$ cat config.mk
export PLATFORM = asap7
export DESIGN_NAME = uart_tx_dev_flat
export DESIGN_NICKNAME = d
export VERILOG_FILES = /design/src/rtl/uart_tx_dev_if.sv /design/src/rtl/uart_tx_dev.sv /design/src/flat_wrapper.sv
export SDC_FILE = /design/constraint.sdc
export NUM_CORES = 1
export LEC_CHECK = 0
export BUFFER_PORTS_ARGS = -buffer_cell BUFx4_ASAP7_75t_R
export CAP_MARGIN = 20
export CORE_MARGIN = 2.5
export CORE_UTILIZATION = 50
export CORNER = BC
export CTS_CLUSTER_DIAMETER = 15
export CTS_CLUSTER_SIZE = 14
export DETAILED_ROUTE_END_ITERATION = 10
export GPL_TIMING_DRIVEN = 1
export PLACE_DENSITY_LB_ADDON = 0.15
export REMOVE_ABC_BUFFERS = 1
export SETUP_SLACK_MARGIN = 2.0
export SLEW_MARGIN = 15
export SYNTH_ARGS = -nofsm -noshare
export SYNTH_HDL_FRONTEND = slang
export SYNTH_SLANG_ARGS = --single-unit
$ cat constraint.sdc
# times in ps, capacitances in fF
create_clock -name clk -period 230 [get_ports clk]
set_clock_uncertainty 5 [all_clocks]
set_input_delay 23 -clock clk [delete_from_list [all_inputs] [get_ports clk]]
set_output_delay 23 -clock clk [all_outputs]
set_load 1 [all_outputs]
$ cat src/rtl/uart_tx_dev_if.sv
`timescale 1ns/1ps
// Bus-side access port of the UART transmitter.
// The decoder (master) strobes uart_cen for one cycle per access; the
// transmitter (slave) answers with a combinational uart_error in that cycle.
interface uart_tx_dev_if;
    logic       uart_cen;
    logic       uart_wr;
    logic [7:0] uart_wdata;
    logic       uart_error;

    modport master (
        output uart_cen,
        output uart_wr,
        output uart_wdata,
        input  uart_error
    );

    modport slave (
        input  uart_cen,
        input  uart_wr,
        input  uart_wdata,
        output uart_error
    );
endinterface

$ cat src/rtl/uart_tx_dev.sv
`timescale 1ns/1ps
// UART transmitter with a small write FIFO.
// Bytes written over the bus are queued and shifted out on txd as
// 8N1 frames (start, 8 data bits LSB first, stop), each bit CLK_DIV clocks.
// Define UART_PARITY_EN to insert an even-parity bit before the stop bit
// (8E1, 11-bit frames).
// txd is registered one cycle behind the FSM state so that the line never
// glitches; a pop at edge N shows the start bit from edge N+1.
module uart_tx_dev #(
    parameter int unsigned CLK_DIV = 16,
    parameter int unsigned DEPTH   = 8
) (
    input  logic                   clk,
    input  logic                   rst_n,
    uart_tx_dev_if.slave           bus,
    output logic                   txd,
    output logic                   tx_busy,
    output logic [$clog2(DEPTH):0] tx_level
);

    localparam int PTR_W = $clog2(DEPTH);
    localparam int LVL_W = PTR_W + 1;
    localparam int CNT_W = $clog2(CLK_DIV);

    localparam logic [CNT_W-1:0] BAUD_LAST = CNT_W'(CLK_DIV - 1);
    localparam logic [LVL_W-1:0] LVL_FULL  = LVL_W'(DEPTH);

    typedef enum logic [2:0] {
        IDLE,
        START,
        DATA,
`ifdef UART_PARITY_EN
        PARITY,
`endif
        STOP
    } state_t;

    // FIFO storage and bookkeeping
    logic [7:0]       mem [DEPTH];
    logic [PTR_W-1:0] wrPtr_q, wrPtr_d;
    logic [PTR_W-1:0] rdPtr_q, rdPtr_d;
    logic [LVL_W-1:0] level_q, level_d;
    logic             fifoFull;
    logic             fifoEmpty;
    logic             push;
    logic             pop;

    // Transmit engine
    state_t           state_q, state_d;
    logic [CNT_W-1:0] baudCnt_q, baudCnt_d;
    logic [2:0]       bitIdx_q, bitIdx_d;
    logic [7:0]       shiftReg_q, shiftReg_d;
    logic             txd_q, txd_d;
    logic             bitDone;

    assign fifoFull  = (level_q == LVL_FULL);
    assign fifoEmpty = (level_q == '0);
    assign bitDone   = (baudCnt_q == BAUD_LAST);

    // A write is taken only when there is room; full is judged on the
    // occupancy at the start of the cycle, so a simultaneous pop does not help.
    assign push = bus.uart_cen && bus.uart_wr && !fifoFull;

    // Reads are unsupported and writes to a full FIFO are dropped; both flag
    // an error for the duration of the strobe only.
    always_comb begin
        bus.uart_error = bus.uart_cen && (!bus.uart_wr || fifoFull);
    end

    // Next FIFO pointers and occupancy; push and pop together leave the level alone.
    always_comb begin
        wrPtr_d = wrPtr_q;
        rdPtr_d = rdPtr_q;
        level_d = level_q;
        if (push) begin
            wrPtr_d = wrPtr_q + 1'b1;
        end
        if (pop) begin
            rdPtr_d = rdPtr_q + 1'b1;
        end
        if (push && !pop) begin
            level_d = level_q + 1'b1;
        end else if (pop && !push) begin
            level_d = level_q - 1'b1;
        end
    end

    // FIFO data array; no reset needed because level_q gates every read.
    always_ff @(posedge clk) begin
        if (push) begin
            mem[wrPtr_q] <= bus.uart_wdata;
        end
    end

    // FIFO pointer and occupancy registers.
    always_ff @(posedge clk or negedge rst_n) begin
        if (!rst_n) begin
            wrPtr_q <= '0;
            rdPtr_q <= '0;
            level_q <= '0;
        end else begin
            wrPtr_q <= wrPtr_d;
            rdPtr_q <= rdPtr_d;
            level_q <= level_d;
        end
    end

    // Frame sequencer: decides the next state, when to pop, and the line level.
    always_comb begin
        state_d    = state_q;
        baudCnt_d  = baudCnt_q;
        bitIdx_d   = bitIdx_q;
        shiftReg_d = shiftReg_q;
        pop        = 1'b0;
        txd_d      = 1'b1;

        unique case (state_q)
            IDLE: begin
                baudCnt_d = '0;
                bitIdx_d  = '0;
                if (!fifoEmpty) begin
                    pop     = 1'b1;
                    state_d = START;
                end
            end

            START: begin
                txd_d = 1'b0;
                if (bitDone) begin
                    baudCnt_d = '0;
                    bitIdx_d  = '0;
                    state_d   = DATA;
                end else begin
                    baudCnt_d = baudCnt_q + 1'b1;
                end
            end

            DATA: begin
                txd_d = shiftReg_q[bitIdx_q];
                if (bitDone) begin
                    baudCnt_d = '0;
                    if (bitIdx_q == 3'd7) begin
                        bitIdx_d = '0;
`ifdef UART_PARITY_EN
                        state_d  = PARITY;
`else
                        state_d  = STOP;
`endif
                    end else begin
                        bitIdx_d = bitIdx_q + 3'd1;
                    end
                end else begin
                    baudCnt_d = baudCnt_q + 1'b1;
                end
            end

`ifdef UART_PARITY_EN
            PARITY: begin
                txd_d = ^shiftReg_q;
                if (bitDone) begin
                    baudCnt_d = '0;
                    state_d   = STOP;
                end else begin
                    baudCnt_d = baudCnt_q + 1'b1;
                end
            end
`endif

            STOP: begin
                txd_d = 1'b1;
                if (bitDone) begin
                    baudCnt_d = '0;
                    if (!fifoEmpty) begin
                        pop     = 1'b1;
                        state_d = START;
                    end else begin
                        state_d = IDLE;
                    end
                end else begin
                    baudCnt_d = baudCnt_q + 1'b1;
                end
            end

            default: begin
                baudCnt_d = '0;
                bitIdx_d  = '0;
                state_d   = IDLE;
            end
        endcase

        if (pop) begin
            shiftReg_d = mem[rdPtr_q];
        end
    end

    // Frame sequencer registers, including the registered serial line.
    always_ff @(posedge clk or negedge rst_n) begin
        if (!rst_n) begin
            state_q    <= IDLE;
            baudCnt_q  <= '0;
            bitIdx_q   <= '0;
            shiftReg_q <= '0;
            txd_q      <= 1'b1;
        end else begin
            state_q    <= state_d;
            baudCnt_q  <= baudCnt_d;
            bitIdx_q   <= bitIdx_d;
            shiftReg_q <= shiftReg_d;
            txd_q      <= txd_d;
        end
    end

    assign txd      = txd_q;
    assign tx_busy  = (state_q != IDLE) || (level_q != '0);
    assign tx_level = level_q;

endmodule

$ cat src/flat_wrapper.sv
// flat-port wrapper written by rule: the top's interface ports become plain ports
module uart_tx_dev_flat 
#(
    parameter int unsigned CLK_DIV = 16,
    parameter int unsigned DEPTH   = 8
)
  (clk, rst_n, txd, tx_busy, tx_level, bus_uart_cen, bus_uart_wr, bus_uart_wdata, bus_uart_error);
  uart_tx_dev_if bus_i ();
  input  logic clk;
  input  logic rst_n;
  output logic txd;
  output logic tx_busy;
  output logic [$clog2(DEPTH):0] tx_level;
  input wire logic [$bits(bus_i.uart_cen)-1:0] bus_uart_cen;
  input wire logic [$bits(bus_i.uart_wr)-1:0] bus_uart_wr;
  input wire logic [$bits(bus_i.uart_wdata)-1:0] bus_uart_wdata;
  output wire logic [$bits(bus_i.uart_error)-1:0] bus_uart_error;
  assign bus_i.uart_cen = bus_uart_cen;
  assign bus_i.uart_wr = bus_uart_wr;
  assign bus_i.uart_wdata = bus_uart_wdata;
  assign bus_uart_error = bus_i.uart_error;
  uart_tx_dev #(.CLK_DIV(CLK_DIV), .DEPTH(DEPTH)) u_core (.clk(clk), .rst_n(rst_n), .bus(bus_i), .txd(txd), .tx_busy(tx_busy), .tx_level(tx_level));
endmodule
Yosys cells after proc, flatten, opt, wreduce, memory -nomap -nowiden
Memories as Yosys holds them, arrays and structs flattened. A register that Yosys moved wholly into a read port is not among the register bits. Cells that the tools add are included.

Register bits: 21. Memories kept: 1. Bits of input ports: 12. RAM bits: 64.

Mux-type cells: 23. Add/sub/neg operators: 6. Reduce and logical (&&, ||, !) cells: 20. Bitwise gates (word level): 1. Equal/unequal tests: 11. Magnitude comparators: 1.

Memories: u_core.mem (depth 8, width 8, rd ports 1, clocked after Yosys merged registers in 1, wr ports 1, line uart_tx_dev.sv:39) `logic [7:0] mem [DEPTH];`.

Operators by type and width (number): 2-to-1 mux 3 bit (8); 2-to-1 mux 4 bit (4); case mux 3 bit (4 select lines) (1); adder 3 x 1 -> 3 bit, second input constant (3); case mux 3 bit (3 select lines) (1); adder 4 x 1 -> 4 bit, second input constant (2); == test 4 bit, second input constant (2); inequality test 2 x 1 -> 1 bit, second input constant (4); == test 3 x 2 -> 1 bit, second input constant (2); 2-to-1 mux 1 bit (6); logical AND 1 bit (5); logical NOT 1 bit (5); AND reduction 5 bit (1); logical NOT 4 bit (1); less-than comparator 3 x 4 -> 1 bit, second input constant (1); case mux 1 bit (2 select lines) (2); nonzero test 4 bit (1); subtractor 4 x 1 -> 4 bit, second input constant (1); binary-select mux 1 bit (select 3 bit) (1); == test 3 x 1 -> 1 bit, second input constant (1); == test 3 bit, second input constant (1); logical NOT 3 bit (1); AND reduction 3 bit (1); nonzero test 3 bit (1); 5 further kinds (6).

Depth between registers and ports, before layout
Gate-level depths: netlist of the first run.

Depth after elaboration: 7. Depth in mapped cells: 9.

Worst setup path before layout of the first run
Ideal clock, no wire load.

Kind: flip-flop to flip-flop. Start point: reg u_core.level_q[1] (netlist: u_core.tx_level[1]). End point: reg u_core.level_q[2] (netlist: u_core.tx_level[2]). Stages on the path, launching flop included: 10. Buffers on the path: 1. Arrival: 215.0 ps. Data required time: 210.3 ps. Path slack: -4.7 ps. Cells stage by stage: DFFASRHQNx1 > NAND3x2 > OA21x2 > BUFx6f > NAND2x1 > INVx1 > FAx1 > AND3x1 > AO21x1 > XNOR2x2.

Longest elaborated chain between the ends: 7. Elaborated cells on any way between the ends: 16. Those cells by class: 2 x add/sub; 1 x eq/ne; 5 x mux; 8 x reduce/logical.

Ends and longest elaborated chain: start: declaration (line uart_tx_dev.sv:42) `logic [LVL_W-1:0] level_q, level_d;`; start signal: assignment (line uart_tx_dev.sv:104) `level_q <= level_d;`; logical NOT 4 bit (line uart_tx_dev.sv:57) `assign fifoEmpty = (level_q == '0);`; 2-to-1 mux 1 bit (line uart_tx_dev.sv:121, uart_tx_dev.sv:173); 2-to-1 mux 1 bit (line uart_tx_dev.sv:171) `if (bitDone) begin`; case mux 1 bit (2 select lines) (line uart_tx_dev.sv:117) `unique case (state_q)`; logical NOT 1 bit (line uart_tx_dev.sv:81) `if (push && !pop) begin`; logical AND 1 bit (line uart_tx_dev.sv:81); 2-to-1 mux 4 bit / nonzero test 2 bit (equally long branches).

Several ways; a longest one is shown, not always the timed one. The select of a mux whose other input is x is not followed. A chain may end at the register's enable or synchronous reset.

Worst setup path in the final report of the first run
Start point: reg u_core.level_q[1] (netlist: u_core.tx_level[1]). End point: mem u_core.mem[4][2].

Longest elaborated chain between the ends: 5.

Ends and longest elaborated chain: == test 4 bit (line uart_tx_dev.sv:56) `assign fifoFull = (level_q == LVL_FULL);`; logical NOT 1 bit (line uart_tx_dev.sv:62) `assign push = bus.uart_cen && bus.uart_wr && !fifoFull;`; logical AND 1 bit (line uart_tx_dev.sv:62); 2-to-1 mux 1 bit (line uart_tx_dev.sv:90) `if (push) begin`; 2-to-1 mux 1 bit (not written as such) (line uart_tx_dev.sv:91) `mem[wrPtr_q] <= bus.uart_wdata;`; end: declaration (line uart_tx_dev.sv:39).

No other way between the ends.

==> impl_metrics.yaml, run 1 <==
floorplan:
  die-area_um2: 269
  core_region_area_um2: 126
  die_h_um: 16.4
  floorplan.initialDensity_pct: 51.7
  num_rows: 41
  top_level_ports: 19
  die_w_um: 16.4
routing:
  wl_m2_um: 461
  vias_per_cell: 6.37
  drtIter0Drc: 118
  drt_pre_antenna_iters: 2
  m4WireLength_um: 70
  m3_length_um: 551
  per_cell_routed_wire_length_um: 1.79
  remaining_number_of_nets_flagged_by_the_antenna_check_after_routing: 0
  detail_route.wirelength_um: 1120
  route.vias.total: 3976
  drc_errors: 0
synth:
  post_synth_main_area_contributors: "DFFHQNx1, DFFASRHQNx1, AO21x1"
  postSynthRegisterBits: 92
  ys_types: 30
  count_of_warnings_emitted_by_yosys: 1
  synth_area_um2: 64.9
  synth.top_cell.area_share_pct: 28.8
  portion_of_the_post_synthesis_area_used_by_sequential_elements_pct: 45.1
  mean_post_synth_cell_area_um2: 0.136
  synth_top_area_cell: "DFFHQNx1"
  synth_cells: 479
worst_setup_path:
  worst-endpoint-arrival_ps: 264
  critical_path_class: "reg -> reg"
  critPathRequiredTime_ps: 272
  start_kind: "flip-flop"
  reg2reg_setup_slack_ps: 8
  setup.worst_path.end_class: "flip-flop"
  critical_path_peak_fanout: 16
timing:
  finalCritPeriodShare_pct: 96.4
  max_slew_margin_pct: 69.0
  fin_hold_ws_ps: 3.52
  hold_viol: 0
  setup_viol_count_final: 0
  maxClockFrequency_mhz: 4510
  rsz0062_at_grt: "no"
  final.min_clock_period_ps: 222
  final.setup.tns_ps: 0
  final.setup.worst_slack_ps: 8.28
  pin_slew_with_the_least_headroom_to_its_limit_ps: 99.3
  maxSlewViolCount: 0
layout:
  area_growth_syn_to_layout_pct: 11.4
  final_area_um2: 72.3
  drive_above_1_share_pct: 29.7
  postLayoutCoreUtil_pct: 57.6
  final.fill_count: 700
  finalNonFillerCells: 624
  final_net_count: 550
  antenna_cells_inserted: 0
power:
  leakagePower_nw: 43.5
  pwr_density_cell_nw_per_um2: 34300
  total_chip_power_mw: 2.48
  worst_ir_drop_vdd_mv: 9.07
clocking:
  cts.root.buffer_cell: "BUFx4"
  cts_buffers: 9
  clock_sink_count: 92
  clockBufferDepth: 2
  cts_tree: "built"
  worstSkewPairLatency_ps: 48
  ctsResizeCount: 0
  worst_setup_hold_path_clk_slew_ps: 20
  cts.htree.levels: 3
placement:
  placedInstanceArea_um2: 69.1
  place.detailed.hpwl_um: 759
  placement.setup.worst_slack_ps: 4.37
  finalWeightedCongestion: 0.522
  place_inst: 597
  portBuffers: 18
global_routing:
  gr-total-overflow: 0
  largest_net_degree_at_the_start_of_global_routing: 67
  first_global_vias: 3708
  grt_pass1_wl_um: 1780
  grt_usage_pct: 5.18
min_path:
  min-delay-path-class: "in -> reg"
run:
  maxCapViolCount: 0
run_status:
  outcome: "finished clean"
where the power goes:
group          total [mW]  internal (mW)  switching (mW)
sequential           1.22           1.02           0.199
clock               0.464          0.261           0.203
combinational       0.804          0.482           0.323
flip-flops by register name, indices dropped and copies added (netlist names):
register / cells
u_core.baudCnt_q: 4
u_core.tx_level: 4
u_core.state_q: 2
u_core.txd: 1
u_core.bitIdx_q: 3
u_core.wrPtr_q: 3
u_core.shiftReg_q: 8
u_core.mem: 64
u_core.rdPtr_q: 3
cell usage after synthesis:
library cell / instances
NAND2x1: 52
AND4x1: 4
MAJx2: 1
XNOR2x2: 9
OA22x2: 2
TIEHIx1: 1
AO211x2: 1
BUFx6f: 5
NAND3x2: 1
BUFx2: 13
DFFASRHQNx1: 28
AND4x2: 3
BUFx12f: 4
AND2x2: 8
AO21x2: 7
OA21x2: 23
AND3x1: 12
FAx1: 1
OA211x2: 36
OR4x1: 4
AO21x1: 53
OAI21x1: 7
INVx1: 60
XOR2x2: 2
NOR2x1: 53
OR3x4: 2
OR3x1: 7
BUFx3: 8
OR5x1: 8
DFFHQNx1: 64
final cells by class:
type / count / area [um^2] / area share [%]
Clock inverter: 1 / 0.0729 / 0.101
Multi-Input combinational cell: 296 / 29.5 / 40.8
Tie cell: 28 / 1.22 / 1.69
Tap cell: 82 / 2.39 / 3.31
Sequential cell: 92 / 29.3 / 40.5
Timing Repair Buffer: 50 / 4.90 / 6.77
Clock buffer: 15 / 2.29 / 3.17
Inverter: 60 / 2.62 / 3.63
placed cells by master (no fill, tap or decap), types with 8 or more instances in the layout:
master	n
AND3x1	12
OA211x2	36
AND2x2	8
NOR2x1	53
DFFASRHQNx1	28
DFFHQNx1	64
XNOR2x2	9
BUFx3	15
BUFx4	27
NAND2x1	52
BUFx2	12
INVx1	60
OR5x1	8
AO21x1	53
OA21x2	23
TIEHIx1	28
kinds of logic (layout without fill, tap and decap cells):
family                   after synthesis  after routing  synth area share, %
AO/OA/AOI/OAI                        129            129                 20.4
adder cells (fa/ha/maj)                2              2                0.517
buffers and inverters                 90            126                 9.32
AND/OR/NAND/NOR                      154            154                 21.9
XOR/XNOR                              11             11                 2.72
flip-flops                            92             92                 45.1
other                                  1             28               0.0674
layer usage:
| layer | up-vias | global-route usage [%] | share of wire (%) |
|---|---|---|---|
| M5 | 0 | 1.94 | 3.0 |
| M6 | 0 | 0 | 0 |
| M3 | 139 | 10.5 | 49 |
| M7 | - | 0 | 0 |
| M1 | 1671 | - | - |
| M2 | 2142 | 11.4 | 41 |
| M4 | 24 | 1.39 | 6.3 |
final timing paths:
kind                                                start                              to  depth (start not counted)
setup / recovery           u_core.tx_level[1]$_DFFE_PN0P_      u_core.mem[4][2]$_DFFE_PP_                          6
hold / removal                          bus_uart_wdata[2]      u_core.mem[1][2]$_DFFE_PP_                          3
setup reg to reg           u_core.tx_level[1]$_DFFE_PN0P_      u_core.mem[4][2]$_DFFE_PP_                          6
hold reg to reg            u_core.bitIdx_q[2]$_DFFE_PN0P_  u_core.bitIdx_q[2]$_DFFE_PN0P_                          1
max in group asynchronous                           rst_n            u_core.txd$_DFF_PN1_                          3
min in group asynchronous                           rst_n  u_core.tx_level[3]$_DFFE_PN0P_                          3
critical path, stage by stage, from the launching register on:
cell         delay, ps
DFFASRHQNx1         58
NAND3x2             26
OA21x2              27
BUFx6f              17
AND4x2              49
NOR2x1              13
AO21x1              17
what timing repair did:
item | 4_1_cts | 5_1_grt
setup endpoints to repair | 0 | 2
setup buffers | 0 | 1
hold endpoints to repair | 87 | 0
hold buffers | 10 | 0
No activity file was read; power rests on OpenSTA's default activity.
==> run 2: changes to the inputs <==
--- a/config.mk
+++ b/config.mk
@@ -14,7 +14,7 @@
 export CTS_CLUSTER_SIZE = 14
 export DETAILED_ROUTE_END_ITERATION = 10
 export GPL_TIMING_DRIVEN = 1
-export PLACE_DENSITY_LB_ADDON = 0.15
+export PLACE_DENSITY = 0.68
 export REMOVE_ABC_BUFFERS = 1
 export SETUP_SLACK_MARGIN = 2.0
 export SLEW_MARGIN = 15
==> constraint.sdc (replaced) <==
# times in ps, capacitances in fF
create_clock -name clk -period 205 [get_ports clk]
set_clock_uncertainty 5 [all_clocks]
set_input_delay 20.5 -clock clk [delete_from_list [all_inputs] [get_ports clk]]
set_output_delay 20.5 -clock clk [all_outputs]
set_load 1 [all_outputs]
==> impl_metrics.yaml, run 2 (synthesized netlist as in run 1, its figures left out) <==
run_status:
  outcome: "finished, violations left"
  failed_checks: "setup timing"
routing:
  remaining_number_of_nets_flagged_by_the_antenna_check_after_routing: 0
  drt_pre_antenna_iters: 4
  route.vias.total: 4402
  drc_errors: 0
  detail_route.wirelength_um: 1230
  vias_per_cell: 6.63
  per_cell_routed_wire_length_um: 1.85
  drtIter0Drc: 101
worst_setup_path:
  cp_slowest_stage_delay_ps: 48
  cell_chain_of_the_critical_path: "BUFx3 > NAND3x2 > BUFx3 > BUFx3 > OAI21x1 > OR4x1 > BUFx6f > NAND2x1 > OA21x2"
  slowest_stage: "DFFASRHQNx1"
  cp_num_buf_inv: 4
  critical_path_class: "reg -> reg"
  setup.worst_path.end_class: "flip-flop"
  crit_top_cell: "BUFx3"
  crit-reg2reg-launch: "u_core.tx_level[0]$_DFFE_PN0P_"
  critical_path_peak_fanout: 15
  r2r_cells: 9
  cpLargestDelayFamily: "buffers and inverters"
  worst-endpoint-arrival_ps: 253
  reg2reg_setup_slack_ps: -12
  critPathRequiredTime_ps: 241
  start_kind: "flip-flop"
  worst_r2r_endpoint: "u_core.mem[3][7]$_DFFE_PP_"
timing:
  hold_viol: 0
  final.min_clock_period_ps: 217
  maxClockFrequency_mhz: 4610
  final.setup.worst_slack_ps: -12.1
  pin_slew_with_the_least_headroom_to_its_limit_ps: 92.3
  setup_viol_count_final: 29
  finalCritPeriodShare_pct: 106
  fin_hold_ws_ps: 1.70
  maxSlewViolCount: 0
  max_slew_margin_pct: 71.2
  rsz0062_at_grt: "yes"
global_routing:
  largest_net_degree_at_the_start_of_global_routing: 67
  grt_usage_pct: 5.44
  gr-total-overflow: 0
  grt_pass1_wl_um: 1870
  first_global_vias: 3893
clocking:
  cts_buffers: 9
  clock_sink_count: 92
  cts.htree.levels: 3
  cts_tree: "built"
  worst_setup_hold_path_clk_slew_ps: 20
  clockBufferDepth: 2
  cts.root.buffer_cell: "BUFx4"
  worstSkewPairLatency_ps: 48
power:
  comb_power_share_pct: 36.6
  power.sequential.fraction_pct: 49.0
  switching_fraction_of_total_power_pct: 30.7
  leakagePower_nw: 50.9
  power.internal_mw: 1.98
  worst_ir_drop_vdd_mv: 9.82
  switching_power_mw: 0.877
  pwr_density_cell_nw_per_um2: 36600
  power_frac_clock_pct: 14.4
layout:
  final.fill_count: 653
  finalNonFillerCells: 664
  layout.cells.most_common_list: "DFFHQNx1, INVx1, AO21x1"
  antenna_cells_inserted: 0
  area_growth_syn_to_layout_pct: 20.2
  postLayoutCoreUtil_pct: 62.2
  largest_registers: "u_core.mem: 64 flops, u_core.shiftReg_q: 8 flops"
  drive_above_1_share_pct: 39.7
  max_reg_flops: 64
  final_net_count: 592
  most_flop_heavy_register: "u_core.mem"
  final_common_cell: "DFFHQNx1"
floorplan:
  top_level_ports: 19
  floorplan.initialDensity_pct: 51.7
  die_w_um: 16.4
  die_h_um: 16.4
  num_rows: 41
  core_region_area_um2: 126
  die-area_um2: 269
min_path:
  min_from: "bus_uart_wdata[6]"
  hold_path_depth: 3
  min-delay-path-class: "in -> reg"
  worst_hold_path.endpoint: "u_core.mem[5][6]$_DFFE_PP_"
placement:
  place.detailed.hpwl_um: 771
  portBuffers: 18
  finalWeightedCongestion: 0.542
  place_inst: 614
run:
  maxCapViolCount: 0
-- run 2: through the flow --
stage	total power [mW]	setup WS [ps]	instance area [um^2]	setup TNS, ps
floorplan	2.12	-86.6	62.7	-1861
global placement	2.31	-3.32	71.1	-4.12
detailed placement	2.32	-6.77	71.1	-13.4
CTS	2.75	-12.4	74.9	-71.4
global route	2.95	-17.1	78.0	-318
finish	2.86	-12.1	78.0	-149
-- run 2: power groups by stage --
stage          Combinational (mW)  Clock, mW  Sequential (mW)
2_1_floorplan               0.732          0             1.39
3_3_place_gp                0.930          0             1.38
3_5_place_dp                0.939          0             1.38
4_1_cts                     0.974      0.414             1.36
5_1_grt                      1.10      0.435             1.42
6_report                     1.05      0.410             1.40
-- run 2: per-layer routing --
layer	routed length (um)	vias up	track usage (%)
M7	0	-	0
M6	0	0	0
M5	25	0	1.69
M4	92	28	1.40
M3	626	195	11.2
M2	486	2423	12.0
M1	-	1756	-
-- run 2: tightest hold or removal path: stages --
cell    delay, ps
BUFx2          11
BUFx4          20
AO21x1         16
-- run 2: how the worst max path moves through the flow --
| stage | startpoint | end | slack (ps) | depth (start not counted) |
|---|---|---|---|---|
| detailed placement | u_core.tx_level[1]$_DFFE_PN0P_ | u_core.tx_level[2]$_DFFE_PN0P_ | -7 | 8 |
| global placement | u_core.tx_level[1]$_DFFE_PN0P_ | u_core.tx_level[2]$_DFFE_PN0P_ | -3 | 8 |
| floorplan | u_core.rdPtr_q[1]$_DFFE_PN0P_ | u_core.shiftReg_q[0]$_DFFE_PN0P_ | -87 | 3 |
| global route | u_core.tx_level[0]$_DFFE_PN0P_ | bus_uart_error | -17 | 7 |
| CTS | u_core.tx_level[2]$_DFFE_PN0P_ | bus_uart_error | -12 | 7 |
| finish | u_core.tx_level[0]$_DFFE_PN0P_ | u_core.mem[3][7]$_DFFE_PP_ | -12 | 9 |
-- run 2: cell type report --
type | instances | area [um^2] | share of cell area, %
Multi-Input combinational cell | 297 | 31.4 | 40.2
Tap cell | 82 | 2.39 | 3.06
Clock inverter | 2 | 0.117 | 0.149
Sequential cell | 92 | 29.3 | 37.5
Tie cell | 28 | 1.22 | 1.57
Clock buffer | 12 | 1.55 | 1.98
Timing Repair Buffer | 91 | 9.46 | 12.1
Inverter | 60 | 2.62 | 3.36
-- run 2: what timing repair did --
action	in CTS	in global routing
hold buffers	18	3
pin swaps	7	11
gates cloned	3	5
hold endpoints to repair	90	6
resized for setup	13	47
setup endpoints to repair	24	64
setup buffers	3	6
